### src/rtl/camac_pkg.sv
// camac_pkg: shared encodings for the CAMAC cycle sequencer.
//   op_t     - command operation (NAF dataway cycle, Z initialise, C clear)
//   mode_t   - repeat mode (single, Q-stop, Q-repeat)
//   state_t  - sequencer state encoding
//   fclass_t - function-code class derived from F[4:3]
//   T_*_DEF  - default phase lengths in clk cycles
package camac_pkg;

  typedef enum logic [1:0] {
    OP_NAF = 2'd0,
    OP_Z   = 2'd1,
    OP_C   = 2'd2,
    OP_BAD = 2'd3
  } op_t;

  typedef enum logic [1:0] {
    MODE_SINGLE  = 2'd0,
    MODE_QSTOP   = 2'd1,
    MODE_QREPEAT = 2'd2,
    MODE_RSVD    = 2'd3
  } mode_t;

  typedef enum logic [2:0] {
    ST_IDLE  = 3'd0,
    ST_SETUP = 3'd1,
    ST_S1    = 3'd2,
    ST_GAP   = 3'd3,
    ST_S2    = 3'd4,
    ST_HOLD  = 3'd5,
    ST_RESP  = 3'd6
  } state_t;

  typedef enum logic [1:0] {
    FC_READ  = 2'd0,
    FC_WRITE = 2'd1,
    FC_CTRL  = 2'd2
  } fclass_t;

  localparam int T_SETUP_DEF = 10;
  localparam int T_S1_DEF    = 10;
  localparam int T_GAP_DEF   = 10;
  localparam int T_S2_DEF    = 10;
  localparam int T_HOLD_DEF  = 10;

  // Phase timer width; every T_* must fit in it.
  localparam int TMR_W = 16;

  // F0-F7 read, F16-F23 write, everything else control.
  function automatic fclass_t f_class(input logic [4:0] f);
    case (f[4:3])
      2'b00:   return FC_READ;
      2'b10:   return FC_WRITE;
      default: return FC_CTRL;
    endcase
  endfunction

endpackage

### src/rtl/camac_phase_timer.sv
// camac_phase_timer: loadable down-counter timing each sequencer phase.
//   clk, rst  - clock, synchronous active-high reset
//   load      - load load_val (takes effect on this edge)
//   load_val  - phase length in cycles (>= 1)
//   done      - high during the last cycle of the loaded phase
module camac_phase_timer
  import camac_pkg::*;
#(
  parameter int W = TMR_W
) (
  input  logic         clk,
  input  logic         rst,
  input  logic         load,
  input  logic [W-1:0] load_val,
  output logic         done
);

  logic [W-1:0] cnt;

  always_ff @(posedge clk) begin
    if (rst) begin
      cnt <= '0;
    end else if (load) begin
      cnt <= load_val;
    end else if (cnt != '0) begin
      cnt <= cnt - W'(1);
    end
  end

  // Loaded with N on phase entry, so cnt==1 marks the Nth (last) cycle.
  assign done = (cnt == W'(1));

endmodule

### src/rtl/camac_cycle_sequencer.sv
// camac_cycle_sequencer: runs CAMAC dataway cycles (N/A/F, S1, S2, B, Z, C)
// from a command handshake and returns one response per reported beat.
//   clk, rst                  - clock, synchronous active-high reset
//   cmd_valid/cmd_ready       - command handshake (ready only in IDLE)
//   cmd_op/mode/n/a/f/wdata/count - command fields, latched on accept
//   rsp_valid/rsp_ready       - response handshake
//   rsp_rdata/x/q/last/err/done_cnt - response fields, stable while valid
//   camac_n/a/f/w             - dataway address, function, write data
//   camac_r/x/q               - dataway read data and X/Q responses
//   camac_s1/s2/b/z/c         - strobes, busy, initialise, clear
//
// state | meaning
// IDLE  | waiting for a command, cmd_ready=1
// SETUP | N/A/F (and W) settling before S1, B high
// S1    | first strobe (NAF only); X/Q/R sampled on last cycle
// GAP   | S1 fall to S2 rise
// S2    | second strobe
// HOLD  | S2 fall to cycle end; decides respond/repeat
// RESP  | rsp_valid=1, waiting for rsp_ready
module camac_cycle_sequencer
  import camac_pkg::*;
#(
  parameter int T_SETUP = T_SETUP_DEF,
  parameter int T_S1    = T_S1_DEF,
  parameter int T_GAP   = T_GAP_DEF,
  parameter int T_S2    = T_S2_DEF,
  parameter int T_HOLD  = T_HOLD_DEF,
  parameter int DATA_W  = 24,
  parameter int CNT_W   = 16
) (
  input  logic              clk,
  input  logic              rst,
  input  logic              cmd_valid,
  output logic              cmd_ready,
  input  logic [1:0]        cmd_op,
  input  logic [1:0]        cmd_mode,
  input  logic [5:0]        cmd_n,
  input  logic [3:0]        cmd_a,
  input  logic [4:0]        cmd_f,
  input  logic [DATA_W-1:0] cmd_wdata,
  input  logic [CNT_W-1:0]  cmd_count,
  output logic              rsp_valid,
  input  logic              rsp_ready,
  output logic [DATA_W-1:0] rsp_rdata,
  output logic              rsp_x,
  output logic              rsp_q,
  output logic              rsp_last,
  output logic              rsp_err,
  output logic [CNT_W-1:0]  rsp_done_cnt,
  output logic [5:0]        camac_n,
  output logic [3:0]        camac_a,
  output logic [4:0]        camac_f,
  output logic [DATA_W-1:0] camac_w,
  input  logic [DATA_W-1:0] camac_r,
  input  logic              camac_x,
  input  logic              camac_q,
  output logic              camac_s1,
  output logic              camac_s2,
  output logic              camac_b,
  output logic              camac_z,
  output logic              camac_c
);

  state_t              state, state_nxt;
  op_t                 op_r, op_nxt, cmd_op_t;
  mode_t               mode_r;
  logic [5:0]          n_r, n_nxt;
  logic [3:0]          a_r, a_nxt;
  logic [4:0]          f_r, f_nxt;
  logic [DATA_W-1:0]   w_r, w_nxt;
  logic [CNT_W-1:0]    lim_r, done_cnt, cnt_inc;
  logic                x_s, q_s, rep_r;
  logic [DATA_W-1:0]   rd_s;
  logic                accept, busy_nxt, hit_lim;
  logic                respond, seq_last, seq_err, seq_rep;
  logic                tmr_load, tmr_done;
  logic [TMR_W-1:0]    tmr_val;

  assign cmd_op_t  = op_t'(cmd_op);
  assign cmd_ready = (state == ST_IDLE) && !rst;
  assign accept    = cmd_valid && cmd_ready;

  // Fields as they will be after this edge; outputs are registered from
  // these so N/A/F/B/Z/C are valid in the first SETUP cycle.
  assign op_nxt = accept ? cmd_op_t  : op_r;
  assign n_nxt  = accept ? cmd_n     : n_r;
  assign a_nxt  = accept ? cmd_a     : a_r;
  assign f_nxt  = accept ? cmd_f     : f_r;
  assign w_nxt  = accept ? cmd_wdata : w_r;

  // End-of-cycle decision, consumed on the last HOLD cycle.
  always_comb begin
    cnt_inc  = done_cnt + CNT_W'(1);
    hit_lim  = (cnt_inc >= lim_r);
    respond  = 1'b1;
    seq_last = 1'b1;
    seq_err  = 1'b0;
    seq_rep  = 1'b0;
    if (op_r == OP_NAF && !x_s) begin
      seq_err = 1'b1;
    end else begin
      case (mode_r)
        MODE_QSTOP: begin
          seq_last = !q_s || hit_lim;
          seq_rep  = q_s && !hit_lim;
        end
        MODE_QREPEAT: begin
          if (!q_s) begin
            if (hit_lim) begin
              seq_err = 1'b1;
            end else begin
              respond  = 1'b0;
              seq_last = 1'b0;
              seq_rep  = 1'b1;
            end
          end
        end
        default: ;
      endcase
    end
  end

  always_comb begin
    state_nxt = state;
    case (state)
      ST_IDLE:  if (accept) state_nxt = (cmd_op_t == OP_BAD) ? ST_RESP : ST_SETUP;
      ST_SETUP: if (tmr_done) state_nxt = ST_S1;
      ST_S1:    if (tmr_done) state_nxt = ST_GAP;
      ST_GAP:   if (tmr_done) state_nxt = ST_S2;
      ST_S2:    if (tmr_done) state_nxt = ST_HOLD;
      ST_HOLD:  if (tmr_done) state_nxt = respond ? ST_RESP : ST_SETUP;
      ST_RESP:  if (rsp_ready) state_nxt = rep_r ? ST_SETUP : ST_IDLE;
      default:  state_nxt = ST_IDLE;
    endcase
  end

  assign busy_nxt = state_nxt inside {ST_SETUP, ST_S1, ST_GAP, ST_S2, ST_HOLD};

  // Every state change reloads the timer; IDLE/RESP load 0 and are untimed.
  always_comb begin
    case (state_nxt)
      ST_SETUP: tmr_val = TMR_W'(T_SETUP);
      ST_S1:    tmr_val = TMR_W'(T_S1);
      ST_GAP:   tmr_val = TMR_W'(T_GAP);
      ST_S2:    tmr_val = TMR_W'(T_S2);
      ST_HOLD:  tmr_val = TMR_W'(T_HOLD);
      default:  tmr_val = '0;
    endcase
  end
  assign tmr_load = (state_nxt != state);

  camac_phase_timer #(.W(TMR_W)) u_timer (
    .clk      (clk),
    .rst      (rst),
    .load     (tmr_load),
    .load_val (tmr_val),
    .done     (tmr_done)
  );

  always_ff @(posedge clk) begin
    if (rst) begin
      state        <= ST_IDLE;
      op_r         <= OP_NAF;
      mode_r       <= MODE_SINGLE;
      n_r          <= '0;
      a_r          <= '0;
      f_r          <= '0;
      w_r          <= '0;
      lim_r        <= '0;
      done_cnt     <= '0;
      x_s          <= 1'b0;
      q_s          <= 1'b0;
      rd_s         <= '0;
      rep_r        <= 1'b0;
      rsp_valid    <= 1'b0;
      rsp_rdata    <= '0;
      rsp_x        <= 1'b0;
      rsp_q        <= 1'b0;
      rsp_last     <= 1'b0;
      rsp_err      <= 1'b0;
      rsp_done_cnt <= '0;
      camac_n      <= '0;
      camac_a      <= '0;
      camac_f      <= '0;
      camac_w      <= '0;
      camac_s1     <= 1'b0;
      camac_s2     <= 1'b0;
      camac_b      <= 1'b0;
      camac_z      <= 1'b0;
      camac_c      <= 1'b0;
    end else begin
      state <= state_nxt;

      if (accept) begin
        op_r     <= cmd_op_t;
        mode_r   <= (cmd_mode == 2'd3) ? MODE_SINGLE : mode_t'(cmd_mode);
        n_r      <= cmd_n;
        a_r      <= cmd_a;
        f_r      <= cmd_f;
        w_r      <= cmd_wdata;
        lim_r    <= (cmd_count == '0) ? CNT_W'(1) : cmd_count;
        done_cnt <= '0;
        if (cmd_op_t == OP_BAD) begin
          rep_r        <= 1'b0;
          rsp_valid    <= 1'b1;
          rsp_rdata    <= '0;
          rsp_x        <= 1'b0;
          rsp_q        <= 1'b0;
          rsp_last     <= 1'b1;
          rsp_err      <= 1'b1;
          rsp_done_cnt <= '0;
        end
      end

      if (state == ST_S1 && tmr_done) begin
        x_s  <= camac_x;
        q_s  <= camac_q;
        rd_s <= (f_class(f_r) == FC_READ) ? camac_r : '0;
      end

      if (state == ST_HOLD && tmr_done) begin
        done_cnt <= cnt_inc;
        if (respond) begin
          rep_r        <= seq_rep;
          rsp_valid    <= 1'b1;
          rsp_rdata    <= rd_s;
          rsp_x        <= x_s;
          rsp_q        <= q_s;
          rsp_last     <= seq_last;
          rsp_err      <= seq_err;
          rsp_done_cnt <= cnt_inc;
        end
      end

      if (state == ST_RESP && rsp_ready) begin
        rsp_valid <= 1'b0;
      end

      camac_b  <= busy_nxt;
      camac_s1 <= (state_nxt == ST_S1) && (op_nxt == OP_NAF);
      camac_s2 <= (state_nxt == ST_S2);
      camac_z  <= busy_nxt && (op_nxt == OP_Z);
      camac_c  <= busy_nxt && (op_nxt == OP_C);
      camac_n  <= (busy_nxt && op_nxt == OP_NAF) ? n_nxt : '0;
      camac_a  <= (busy_nxt && op_nxt == OP_NAF) ? a_nxt : '0;
      camac_f  <= (busy_nxt && op_nxt == OP_NAF) ? f_nxt : '0;
      camac_w  <= (busy_nxt && op_nxt == OP_NAF && f_class(f_nxt) == FC_WRITE) ? w_nxt : '0;
    end
  end

endmodule

### config.mk
export PLATFORM = ihp-sg13g2
export DESIGN_NAME = camac_cycle_sequencer
export DESIGN_NICKNAME = d
export VERILOG_FILES = /design/src/rtl/camac_pkg.sv /design/src/rtl/camac_phase_timer.sv /design/src/rtl/camac_cycle_sequencer.sv
export SDC_FILE = /design/constraint.sdc
export NUM_CORES = 1
export LEC_CHECK = 0
export BUFFER_PORTS_ARGS = -buffer_cell sg13g2_buf_2
export CORE_MARGIN = 20
export CORE_UTILIZATION = 35
export CTS_CLUSTER_SIZE = 4
export DETAILED_ROUTE_END_ITERATION = 12
export SYNTH_ARGS = -nofsm -noshare
export SYNTH_HDL_FRONTEND = slang
export SYNTH_SLANG_ARGS = --single-unit
### constraint.sdc
create_clock -name clk -period 4 [get_ports clk]
set_input_delay 0.4 -clock clk [delete_from_list [all_inputs] [get_ports clk]]
set_output_delay 0.4 -clock clk [all_outputs]
set_load 0.01 [all_outputs]
---- Word level (Yosys, flattened, before mapping) ----
Cells that the tools add are included.
operators by class
  add/sub/neg operators ................... 2
  equality and inequality tests ........... 22
  div/mod/pow operators ................... 0
  multiply operators ...................... 0
  bitwise gates (word level) .............. 2
  mux-type cells .......................... 74
  reduce and logical (&&, ||, !) cells .... 32
  shift-type cells ........................ 0
  magnitude comparators ................... 1
operators with widths
  operator                                             number
  2-to-1 mux 16 bit                                    9
  2-to-1 mux 24 bit                                    6
  2-to-1 mux 1 bit                                     36
  2-to-1 mux 3 bit                                     9
  case mux 3 bit (7 select lines)                      1
  adder 16 x 1 -> 16 bit (second input constant)       1
  == test 16 x 1 -> 1 bit (second input constant)      1
  greater-or-equal comparator 16 bit                   1
  zero test 16 bit                                     1
  nonzero test 16 bit                                  1
  subtractor 16 x 1 -> 16 bit (second input constant)  1
  == test 3 bit (second input constant)                5
  == test 2 bit (second input constant)                6
  == test 3 x 2 -> 1 bit (second input constant)       4
  logical AND 1 bit                                    12
  zero test 2 bit                                      5
  2-to-1 mux 2 bit                                     5
  2-to-1 mux 4 bit                                     2
  case mux 2 bit (2 select lines)                      2
  == test 2 x 1 -> 1 bit (second input constant)       3
  == test 3 x 1 -> 1 bit (second input constant)       2
  2-to-1 mux 6 bit                                     1
  OR reduction 2 bit                                   3
  2-to-1 mux 5 bit                                     1
  9 further kinds                                      15
storage, ports and cells
  latch bits .............................. 0
  memory bits (writable) .................. 0
  memories kept ........................... 0
  memory bits (read-only) ................. 0
  output and inout port bits .............. 90
  bits of input ports ..................... 89
  logic and storage cells ................. 163
  register bits ........................... 210

---- Logic depth before layout (Yosys ltp) ----
Gate-level depths: netlist (run 1).
  depth after elaboration ................. 15
  gate-level depth with buffers ........... 15
  gate-level depth less buffers ........... 9

---- Cells and area by module ----
Synthesis (run 1) repeated with hierarchy kept, for this count alone.
unflattened totals
  cell total of the unflattened synthesis .. 1,183
  area total of the unflattened synthesis .. 19,386.3 sq um
by module, submodules not included
  module                 area an instance (sq um)  sequential area each (sq um)  cells an instance  times used
  camac_cycle_sequencer  17,493.9                  9,503.8                       1,052              1
  camac_phase_timer      1,892.4                   783.8                         131                1

---- Worst setup path before layout (run 1) ----
No wires, ideal clock.
  path kind ............................... reg2reg
  start ................................... register done_cnt[1]
  end ..................................... register camac_w[10]
  cell stages (with the launch flop) ...... 15
  arrival ................................. 1,867 ps
  library setup time ...................... 116 ps
  data required time ...................... 3,884 ps
  clock period less this slack ............ 1,983 ps
  setup slack ............................. 2,017 ps
  buffers on the path ..................... 5
  path through ............................ dfrbpq_1 -> buf_16 -> nand4_1 -> buf_4 -> nor4_2 -> nand3_1 -> xor2_1 -> nand2_1 -> and4_1 -> a21o_2 -> buf_8 -> a221oi_1 -> buf_8 -> buf_16 -> and2_1
on the way
  word-level cells in the longest chain between the ends .. 15
  elaborated cells between the ends (all ways) .. 19
  those cells by class .................... 1 x add/sub; 1 x order compare; 5 x eq/ne; 7 x mux; 1 x bitwise; 4 x reduce/logical
ends and longest elaborated chain
  what                                            line                          RTL
  start, declared                                 camac_cycle_sequencer.sv:71   logic [CNT_W-1:0] lim_r, done_cnt, cnt_inc;
  start signal, assigned                          camac_cycle_sequencer.sv:222  done_cnt <= cnt_inc;
  adder 16 x 1 -> 16 bit (*)                      camac_cycle_sequencer.sv:93   cnt_inc = done_cnt + CNT_W'(1);
  greater-or-equal comparator 16 bit (*)          camac_cycle_sequencer.sv:94   hit_lim = (cnt_inc >= lim_r);
  2-to-1 mux 1 bit (*)                            camac_cycle_sequencer.sv:109  if (hit_lim) begin
  2-to-1 mux 1 bit (*)                            camac_cycle_sequencer.sv:108  if (!q_s) begin
  2-to-1 mux 1 bit (*)                            camac_cycle_sequencer.sv:102  case (mode_r)
  2-to-1 mux 1 bit (*)                            camac_cycle_sequencer.sv:99   if (op_r == OP_NAF && !x_s) begin
  2-to-1 mux 3 bit (*) (2 in a row)               camac_cycle_sequencer.sv:131  ST_HOLD: if (tmr_done) state_nxt = respond ? ST_RESP : ST_SETUP;
  case mux 3 bit (7 select lines) (*)             camac_cycle_sequencer.sv:125  case (state)
  == test 3 x 1 -> 1 bit (tied with other cells)  camac_cycle_sequencer.sv:137  assign busy_nxt = state_nxt inside {ST_SETUP, ST_S1, ST_GAP, ST_S2, ST_HOLD};
  nonzero test 5 bit (*)                          camac_cycle_sequencer.sv:137
  logical AND 1 bit (*) (2 in a row)              camac_cycle_sequencer.sv:247  camac_w <= (busy_nxt && op_nxt == OP_NAF && f_class(f_nxt) == FC_WRITE) ? w_nxt : '0;
  NOT 1 bit (no source line) (*)                  --
  OR reduction 2 bit (no source line) (*)         --
  end signal, assigned                            camac_cycle_sequencer.sv:247
  end, declared                                   camac_cycle_sequencer.sv:53   output logic [DATA_W-1:0] camac_w,
Mark *: on every way between the ends. The rest lies on a longest branch, timed or not.
A chain may end at the register's enable or synchronous reset.

---- Worst setup path after layout (run 1) ----
  start ................................... register done_cnt[0]
  end ..................................... register rsp_rdata[16]
on the way
  word-level cells in the longest chain between the ends .. 8
ends and longest elaborated chain
  what                                line                          RTL
  adder 16 x 1 -> 16 bit              camac_cycle_sequencer.sv:93
  greater-or-equal comparator 16 bit  camac_cycle_sequencer.sv:94
  2-to-1 mux 1 bit                    camac_cycle_sequencer.sv:109
  2-to-1 mux 1 bit                    camac_cycle_sequencer.sv:108
  2-to-1 mux 1 bit                    camac_cycle_sequencer.sv:102
  2-to-1 mux 1 bit                    camac_cycle_sequencer.sv:99
  2-to-1 mux 24 bit                   camac_cycle_sequencer.sv:223  if (respond) begin
  2-to-1 mux 24 bit                   camac_cycle_sequencer.sv:221  if (state == ST_HOLD && tmr_done) begin
  end signal, assigned                camac_cycle_sequencer.sv:226  rsp_rdata <= rd_s;
  end, declared                       camac_cycle_sequencer.sv:44   output logic [DATA_W-1:0] rsp_rdata,
No other way between the ends.

==> flow_metrics.py, run 1 <==
metrics = {
    "power": {
        "power_mw": 6.39,
        "p_per_area_nw_per_um2": 260,
        "peakVddDrop_v": 0.00689,
        "p_leak_nw": 1990,
    },
    "place": {
        "dp.cells": 1431,
        "place_ws_ns": 1.13,
        "dpl_cell_area_um2": 21800,
        "port_buffers": 178,
        "globalplace.congestion": 0.513,
        "hpwl_um": 31200,
    },
    "floorplanning": {
        "num_rows": 61,
        "die_w_um": 275,
        "io_pins": 179,
        "dieArea_um2": 75600,
        "taps": 0,
        "start_util_pct": 35.7,
        "placeableCoreArea_um2": 54100,
        "die_y_um": 275,
    },
    "sta": {
        "holdWs_ns": 0.261,
        "tns_ns": 0,
        "setup_ws_ns": 1.12,
        "finalMaxSlewViolations": 0,
        "drv_fanout": 0,
        "setup_viol": 0,
        "relSlewSlack_pct": 66.1,
        "period_minus_slack_ns": 2.88,
        "fin_skew_ns": 0.00854,
        "max_freq_mhz": 347,
        "hold_violations": 0,
        "finalCritPeriodShare_pct": 72.1,
        "rsz0062_at_grt": "no",
        "max_slew.worst_pin.slew_ns": 0.850,
    },
    "worst_setup_path": {
        "slowest_stage": "nor4_2",
        "ff2ff_path_depth": 13,
        "crit_chain": "buf_1 -> nand4_1 -> nor4_2 -> nand3_1 -> xor2_1 -> nand2_1 -> and4_1 -> a21o_2 -> nand2_2 -> buf_1 -> buf_1 -> buf_1 -> mux2_1",
        "ff2ff_setup_slack_ns": 1.12,
        "slowest_delay_ns": 0.42,
        "path_common_cell": "buf_1",
        "cp_num_buf_inv": 4,
        "cp_data_required_time_ns": 4.20,
        "rr_startpoint": "done_cnt[0]",
        "endpoint_kind": "flip-flop",
        "reg2reg_to": "rsp_rdata[16]",
        "critPathKind": "flip-flop to flip-flop",
        "start_kind": "flip-flop",
        "path_delay_family": "simple AND/OR/NAND/NOR gates",
        "worstPathArrival_ns": 3.09,
        "worst-path-max-fanout": 8,
    },
    "clock_network": {
        "cts_tree": "done",
        "numCtsBuffers": 62,
        "clk_latency_ns": 0.33,
        "cts_root_buffer": "buf_8",
        "ctsHoldBuffers": 0,
        "htreeDepth": 3,
        "path_clk_slew_ns": 0.02,
        "clk_path_buf_depth": 3,
        "cts_setup_buffers": 0,
        "clkSinkCount": 210,
        "cts-resized-gates": 0,
    },
    "min_path": {
        "min_path_type": "primary input to flip-flop",
        "min_to": "rd_s[13]",
        "min_from": "camac_r[13]",
        "holdPathStages": 3,
    },
    "final_layout": {
        "fillers": 3219,
        "drive_above_1_share_pct": 17.2,
        "utilization_pct": 45.4,
        "syn2layout_area_growth_pct": 27.1,
        "fin_nets": 1584,
        "instances_no_fill": 1497,
        "final_cell_area_um2": 24600,
        "antennaDiodeCount": 0,
    },
    "global_route": {
        "overflow": 0,
        "grt_pass1_vias": 8565,
        "grt_pass1_wl_um": 60200,
        "antenna_found_initial": 0,
        "grtUsageTotal_pct": 6.73,
        "grt_max_degree": 9,
    },
    "drt": {
        "postRouteAntennaNets": 0,
        "drc_errors": 0,
        "drt_first_pass_iters": 4,
        "vias_per_cell": 5.46,
        "drt_wl_total_um": 39400,
        "wl_per_cell_um": 26.3,
        "drtIter0Drc": 398,
        "via_count": 8180,
    },
    "synth": {
        "synth_area_um2": 19300,
        "avgSynthCellArea_um2": 18.4,
        "synth_top_area_share_pct": 53.2,
        "synth_area_leaders": "dfrbpq_1 (53%), mux2_1 (7.1%), and2_1 (4.2%)",
        "synth_top_area_cell": "dfrbpq_1",
        "post-synth-top-count-cell": "dfrbpq_1",
        "synth_comb_area_leader": "simple AND/OR/NAND/NOR gates",
        "synth_cell_types": 39,
        "yosysWarnings": 1,
        "synth_compound_area_share_pct": 8.83,
        "synthXorXnorAreaFrac_pct": 1.80,
        "yosys-top-cells-count": "dfrbpq_1 (210), and2_1 (90), nand2_1 (87)",
        "syn-instance-count": 1048,
        "synthMuxAreaShare_pct": 7.14,
        "yosys.area_share.simple_pct": 21.6,
        "ys_ff_latch": 210,
        "yosysSeqAreaShare_pct": 53.2,
        "ys.flop_type": "dfrbpq_1",
    },
    "flow_run": {
        "maxCapViolCount": 0,
    },
    "status": {
        "status": "finished, final reports clean",
    },
}
-- layer usage --
metal | up-vias | global-route usage, % | wire (um) | share of wire [%]
Metal5 | - | 0 | 0 | 0
Metal2 | 3624 | 17.7 | 22700 | 58
Metal4 | 0 | 0.0339 | 709 | 1.8
Metal1 | 4442 | - | - | -
Metal3 | 114 | 10.0 | 16000 | 41
-- worst reg2reg max path, stage by stage, from the launching register on --
cell and delay (ns):
dfrbpq_1 0.22, buf_1 0.16, nand4_1 0.33, nor4_2 0.42, nand3_1 0.20, xor2_1 0.14
nand2_1 0.07, and4_1 0.12, a21o_2 0.17, nand2_2 0.08, buf_1 0.14, buf_1 0.23
buf_1 0.26, mux2_1 0.21
-- registers in the layout, summed over array words and instances (netlist names), 6 cells and up --
register / count
camac_n: 6
camac_w: 24
done_cnt: 16
lim_r: 16
n_r: 6
rd_s: 24
rsp_done_cnt: 16
rsp_rdata: 24
u_timer.cnt: 16
w_r: 24
-- power breakdown --
part / switching (mW) / total [mW] / internal (mW)
clock: 0.818 / 3.00 / 2.18
combinational: 0.240 / 0.409 / 0.168
sequential: 0.0310 / 2.99 / 2.96
total: 1.09 / 6.39 / 5.30
-- kinds of logic after synthesis --
logic type / after synthesis
DFF: 210
AOI/OAI and AO/OA: 170
and+or+nand+nor: 453
other: 1
buffers and inverters: 114
xor gates and xnor gates: 24
muxes: 76
-- how the worst max path moves through the flow --
| stage | start | endpoint | slack, ns | cells past startpoint |
|---|---|---|---|---|
| 2_1_floorplan | done_cnt[1] | camac_w[10] | 2.02 | 14 |
| 3_3_place_gp | done_cnt[0] | rsp_rdata[15] | 1.25 | 13 |
| 4_1_cts | done_cnt[0] | rsp_rdata[16] | 1.12 | 13 |
| 5_1_grt | done_cnt[0] | rsp_rdata[13] | 0.87 | 13 |
| 3_5_place_dp | done_cnt[0] | rsp_rdata[11] | 1.13 | 13 |
| 6_report | done_cnt[0] | rsp_rdata[16] | 1.12 | 13 |
-- layout make-up --
type | count | area (um^2) | area share (%)
flip-flops and latches | 210 | 10300 | 41.9
multi-input cells | 723 | 7600 | 31.0
clock buffers | 65 | 2750 | 11.2
repair buffers | 269 | 2280 | 9.27
tie cells | 210 | 1520 | 6.21
inverters | 19 | 105 | 0.429
clock inverters | 1 | 7.26 | 0.0296
-- layout by cell type (no fill, tap or decap), types with 39 or more instances in the layout --
cell type / instances
a21oi_1: 83
nand3_1: 39
tiehi: 210
o21ai_1: 45
mux2_1: 76
buf_2: 178
nor2_1: 56
nand2_1: 87
buf_16: 56
buf_1: 91
dfrbpq_1: 210
and2_1: 90
and3_1: 43
No activity file was read; power rests on OpenSTA's default activity.
==> inputs of run 2 (changes only) <==
clock period = 2.9 ns   (was 4 ns; I/O delays follow)
==> run 2 against run 1 <==
  * Clock skew rose by 0.0029 ns
  * Routed wire length rose by 2.2%
  * Critical path depth decreased by 2
  * Largest cell class unchanged
  * Highest routed layer unchanged
  * Setup slack worse by 0.73 ns
  * Sequential share of layout area fell by 0.080 points
  * Hold slack got worse by 0.12 ns
  * First-iteration DRC count is 4.3% lower
  * Sequential power rose by 38%
  * Total power is 38% higher
  * Count of clock-buffer cells in the layout did not move
==> flow_metrics.py, run 2 (synthesized netlist as in run 1, its figures left out) <==
metrics = {
    "power": {
        "p_sw_share_pct": 17.2,
        "p_per_area_nw_per_um2": 359,
        "p_switching_mw": 1.52,
        "peakVddDrop_v": 0.00599,
        "p_leak_nw": 1990,
        "clockPowerShare_pct": 47.0,
        "internal_power_mw": 7.31,
        "power_mw": 8.83,
        "p_seq_share_pct": 46.6,
        "share_comb_of_total_power_pct": 6.4,
    },
    "sta": {
        "setup_viol": 0,
        "max_slew.worst_pin.slew_ns": 0.450,
        "finalCritPeriodShare_pct": 86.5,
        "fin_skew_ns": 0.0115,
        "hold_violations": 0,
        "max_freq_mhz": 398,
        "relSlewSlack_pct": 82.1,
        "drv_fanout": 0,
        "period_minus_slack_ns": 2.51,
        "setup_ws_ns": 0.390,
        "tns_ns": 0,
        "finalMaxSlewViolations": 0,
        "holdWs_ns": 0.145,
        "rsz0062_at_grt": "no",
    },
    "worst_setup_path": {
        "ff2ff_setup_slack_ns": 0.39,
        "crit_chain": "nand4_1 -> buf_1 -> nor4_2 -> nand3_1 -> xor2_1 -> nand2_1 -> and4_1 -> a21o_2 -> a221oi_1 -> buf_1 -> and2_1",
        "cp_data_required_time_ns": 3.10,
        "slowest_stage": "a221oi_1",
        "slowest_delay_ns": 0.40,
        "ff2ff_path_depth": 11,
        "start_kind": "flip-flop",
        "rr_startpoint": "done_cnt[0]",
        "endpoint_kind": "flip-flop",
        "reg2reg_to": "camac_w[14]",
        "path_common_cell": "buf_1",
        "critPathKind": "flip-flop to flip-flop",
        "worst-path-max-fanout": 8,
        "worstPathArrival_ns": 2.71,
    },
    "final_layout": {
        "drive_above_1_share_pct": 17.2,
        "final_cell_area_um2": 24600,
        "antennaDiodeCount": 0,
        "layout_common_cells": "dfrbpq_1 (210), tiehi (210), buf_2 (180)",
        "syn2layout_area_growth_pct": 27.3,
        "fin_nets": 1590,
        "fillers": 3218,
    },
    "place": {
        "dpl_cell_area_um2": 21800,
        "port_buffers": 178,
        "globalplace.congestion": 0.514,
        "hpwl_um": 31500,
        "place_ws_ns": 0.459,
    },
    "drt": {
        "wl_per_cell_um": 26.8,
        "via_count": 8198,
        "drt_wl_total_um": 40200,
        "vias_per_cell": 5.45,
        "drtIter0Drc": 381,
        "wl_metal4_um": 844,
        "drc_errors": 0,
        "wl_metal2_um": 23400,
        "drt_first_pass_iters": 5,
        "dr_wl_metal3_um": 16000,
        "postRouteAntennaNets": 0,
    },
    "clock_network": {
        "path_clk_slew_ns": 0.02,
        "cts-resized-gates": 0,
        "ctsHoldBuffers": 0,
        "htreeDepth": 3,
        "clk_latency_ns": 0.33,
        "clk_path_buf_depth": 3,
        "numCtsBuffers": 62,
        "cts_setup_buffers": 0,
        "clkSinkCount": 210,
        "cts_root_buffer": "buf_8",
        "cts_tree": "done",
    },
    "floorplanning": {
        "die_y_um": 275,
        "io_pins": 179,
        "placeableCoreArea_um2": 54100,
        "start_util_pct": 35.7,
        "dieArea_um2": 75600,
        "die_w_um": 275,
        "taps": 0,
        "num_rows": 61,
    },
    "min_path": {
        "min_path_type": "primary input to flip-flop",
        "min_to": "rd_s[22]",
        "holdPathStages": 3,
        "min_from": "camac_r[22]",
    },
    "global_route": {
        "overflow": 0,
        "grtUsageTotal_pct": 6.92,
        "grt_pass1_vias": 8625,
        "grt_max_degree": 9,
        "antenna_found_initial": 0,
        "grt_pass1_wl_um": 61700,
    },
    "flow_run": {
        "maxCapViolCount": 0,
    },
    "status": {
        "status": "finished, final reports clean",
    },
}
-- run 2: cell count changes in the layout (fill, tap and decap cells not counted) --
cell,previous run,this run
buf_1,91,95
buf_2,178,180
-- run 2: metal layers --
metal	up-vias	track usage [%]	share of wire, %
Metal2	3631	18.6	58
Metal1	4451	-	-
Metal4	0	0.0226	2.1
Metal5	-	0	0
Metal3	116	10.0	40
-- run 2: power groups by stage --
stage | logic [mW] | registers [mW] | clock network (mW)
after floorplan | 0.415 | 4.13 | 0
after global placement | 0.557 | 4.14 | 0
after detailed placement | 0.564 | 4.15 | 0
after CTS | 0.568 | 4.12 | 4.20
after global routing | 0.638 | 4.13 | 4.32
final | 0.566 | 4.12 | 4.15
-- run 2: worst max-delay path: cells and delay by family (launching register included) --
kind / cells / cell delay, ns
AO/OA/AOI/OAI: 2 / 0.58
XOR/XNOR: 1 / 0.14
buffers and inverters: 2 / 0.39
flip-flops: 1 / 0.25
AND/OR/NAND/NOR: 6 / 1.01
-- run 2: worst max-delay path by stage --
stage / endpoint / startpoint / slack (ns)
after floorplan: camac_w[10] / done_cnt[1] / 0.92
after CTS: camac_w[14] / done_cnt[0] / 0.43
after global routing: camac_w[14] / done_cnt[0] / 0.19
after global placement: camac_w[7] / done_cnt[3] / 0.54
final: camac_w[14] / done_cnt[0] / 0.39
after detailed placement: camac_w[4] / done_cnt[0] / 0.46
-- run 2: stage by stage --
stage               util, %  instances
floorplan                 -       1257
global placement       40.4       1437
detailed placement     40.4       1437
CTS                    45.5       1503
global route           45.5       1503
finish                 45.5       1503
-- run 2: layout make-up --
cell class	count	area, um^2	share of cell area (%)
flip-flops and latches	210	10300	41.8
clock inverters	1	7.26	0.0295
tie cells	210	1520	6.20
repair buffers	275	2320	9.44
inverters	19	105	0.428
multi-input cells	723	7600	30.9
clock buffers	65	2750	11.2
==> inputs of run 3 (changes only) <==
clock period = 2.7 ns   (was 2.9 ns; I/O delays follow)
==> run 3 against run 2 <==
  * Fmax grew 6.2%
  * Clock skew is essentially flat
  * Global-route usage shrank 0.14 points
  * Count of clock-buffer cells in the layout is the same
  * Critical path depth is the same
  * Non-clock buffer count is the same
  * First-iteration DRC count shrank 5.0%
  * Cell area is essentially flat
  * Total power grew 7.2%
  * Final cell count is the same
  * Register-to-register slack lost 0.05 ns
  * Core utilization is essentially flat
==> flow_metrics.py, run 3 (synthesized netlist as in run 1, its figures left out) <==
metrics = {
    "sta": {
        "fin_skew_ns": 0.0114,
        "setup_viol": 0,
        "drv_fanout": 0,
        "relSlewSlack_pct": 85.2,
        "tns_ns": 0,
        "max_slew.worst_pin.slew_ns": 0.372,
        "finalCritPeriodShare_pct": 87.5,
        "hold_violations": 0,
        "period_minus_slack_ns": 2.36,
        "max_freq_mhz": 423,
        "finalMaxSlewViolations": 0,
        "rsz0062_at_grt": "no",
    },
    "global_route": {
        "overflow": 0,
        "grtUsageTotal_pct": 6.79,
        "grt_max_degree": 9,
        "grt_pass1_vias": 8599,
        "grt_pass1_wl_um": 60400,
        "antenna_found_initial": 0,
    },
    "drt": {
        "drt_first_pass_iters": 5,
        "drc_errors": 0,
        "wl_metal4_um": 814,
        "drt_wl_total_um": 39700,
        "wl_per_cell_um": 26.4,
        "wl_metal2_um": 22900,
        "drtIter0Drc": 362,
        "via_count": 8192,
        "postRouteAntennaNets": 0,
        "dr_wl_metal3_um": 15900,
        "vias_per_cell": 5.45,
    },
    "floorplanning": {
        "die_w_um": 275,
        "num_rows": 61,
        "taps": 0,
        "start_util_pct": 35.7,
        "placeableCoreArea_um2": 54100,
        "dieArea_um2": 75600,
        "die_y_um": 275,
        "io_pins": 179,
    },
    "final_layout": {
        "fin_nets": 1590,
        "fillers": 3203,
        "layout_common_cells": "dfrbpq_1 (210), tiehi (210), buf_2 (182)",
        "utilization_pct": 45.5,
        "syn2layout_area_growth_pct": 27.3,
        "antennaDiodeCount": 0,
        "drive_above_1_share_pct": 17.4,
    },
    "clock_network": {
        "numCtsBuffers": 62,
        "clk_latency_ns": 0.33,
        "cts-resized-gates": 0,
        "clkSinkCount": 210,
        "htreeDepth": 3,
        "cts_setup_buffers": 0,
        "ctsHoldBuffers": 0,
        "cts_tree": "done",
        "path_clk_slew_ns": 0.02,
        "clk_path_buf_depth": 3,
        "cts_root_buffer": "buf_8",
    },
    "worst_setup_path": {
        "cp_data_required_time_ns": 2.90,
        "worst-path-max-fanout": 8,
        "ff2ff_setup_slack_ns": 0.34,
        "rr_startpoint": "done_cnt[3]",
        "start_kind": "flip-flop",
        "ff2ff_path_depth": 11,
        "critPathKind": "flip-flop to flip-flop",
        "reg2reg_to": "rsp_rdata[2]",
        "endpoint_kind": "flip-flop",
        "worstPathArrival_ns": 2.57,
    },
    "min_path": {
        "min_to": "lim_r[14]",
        "holdPathStages": 3,
        "min_from": "cmd_count[14]",
        "min_path_type": "primary input to flip-flop",
    },
    "flow_run": {
        "maxCapViolCount": 0,
    },
    "place": {
        "port_buffers": 178,
        "hpwl_um": 31200,
        "globalplace.congestion": 0.517,
    },
    "power": {
        "peakVddDrop_v": 0.00873,
        "power_mw": 9.47,
        "p_leak_nw": 2000,
        "p_per_area_nw_per_um2": 385,
    },
    "status": {
        "status": "finished, final reports clean",
    },
}
## run 3: changes by cell type in the layout (fill, tap and decap cells not counted)
cell and delta:
buf_1 -2, buf_2 +2
## run 3: metrics by stage
| step | worst slack, ns | hold WS (ns) | cells | cell area [um^2] |
|---|---|---|---|---|
| 2_1_floorplan | 0.717 | 0.258 | 1257 | 20800 |
| 3_3_place_gp | 0.461 | 0.271 | 1437 | 21800 |
| 3_5_place_dp | 0.386 | 0.279 | 1437 | 21800 |
| 4_1_cts | 0.374 | 0.0882 | 1503 | 24600 |
| 5_1_grt | 0.176 | 0.0786 | 1503 | 24600 |
| 6_report | 0.338 | 0.119 | 1503 | 24600 |
## run 3: worst max-delay path, cell delays in order, from the launching register on
cell and delay [ns]:
dfrbpq_1 0.24, and4_2 0.28, nand3_1 0.24, nor3_1 0.35
o21ai_1 0.11, nand2_1 0.05, and4_1 0.19, a21o_2 0.17
nand2_2 0.08, buf_2 0.15, buf_1 0.20, mux2_1 0.17
## run 3: how the worst max path moves through the flow
stage                      from               to  slack, ns
floorplan           done_cnt[1]      camac_w[10]       0.72
global placement    done_cnt[2]    rsp_rdata[11]       0.46
detailed placement  done_cnt[3]     rsp_rdata[4]       0.39
CTS                 done_cnt[3]  rsp_done_cnt[9]       0.37
global route        done_cnt[3]    rsp_rdata[12]       0.18
finish              done_cnt[3]     rsp_rdata[2]       0.34
## run 3: layout make-up
type	count	area, um^2	share of cell area (%)
clock buffers	65	2750	11.2
clock inverters	1	7.26	0.0295
inverters	19	105	0.428
multi-input cells	723	7600	30.9
flip-flops and latches	210	10300	41.8
tie cells	210	1520	6.19
repair buffers	275	2330	9.45
## run 3: power breakdown
group	switching, mW	internal (mW)	total (mW)
sequential	0.0483	4.38	4.43
combinational	0.350	0.250	0.600
clock	1.22	3.23	4.44
total	1.62	7.85	9.47
## run 3: routing by layer
layer	part of all wire, %	track usage [%]
Metal4	2.1	0.0847
Metal5	0	0
Metal3	40	9.94
Metal2	58	18.0
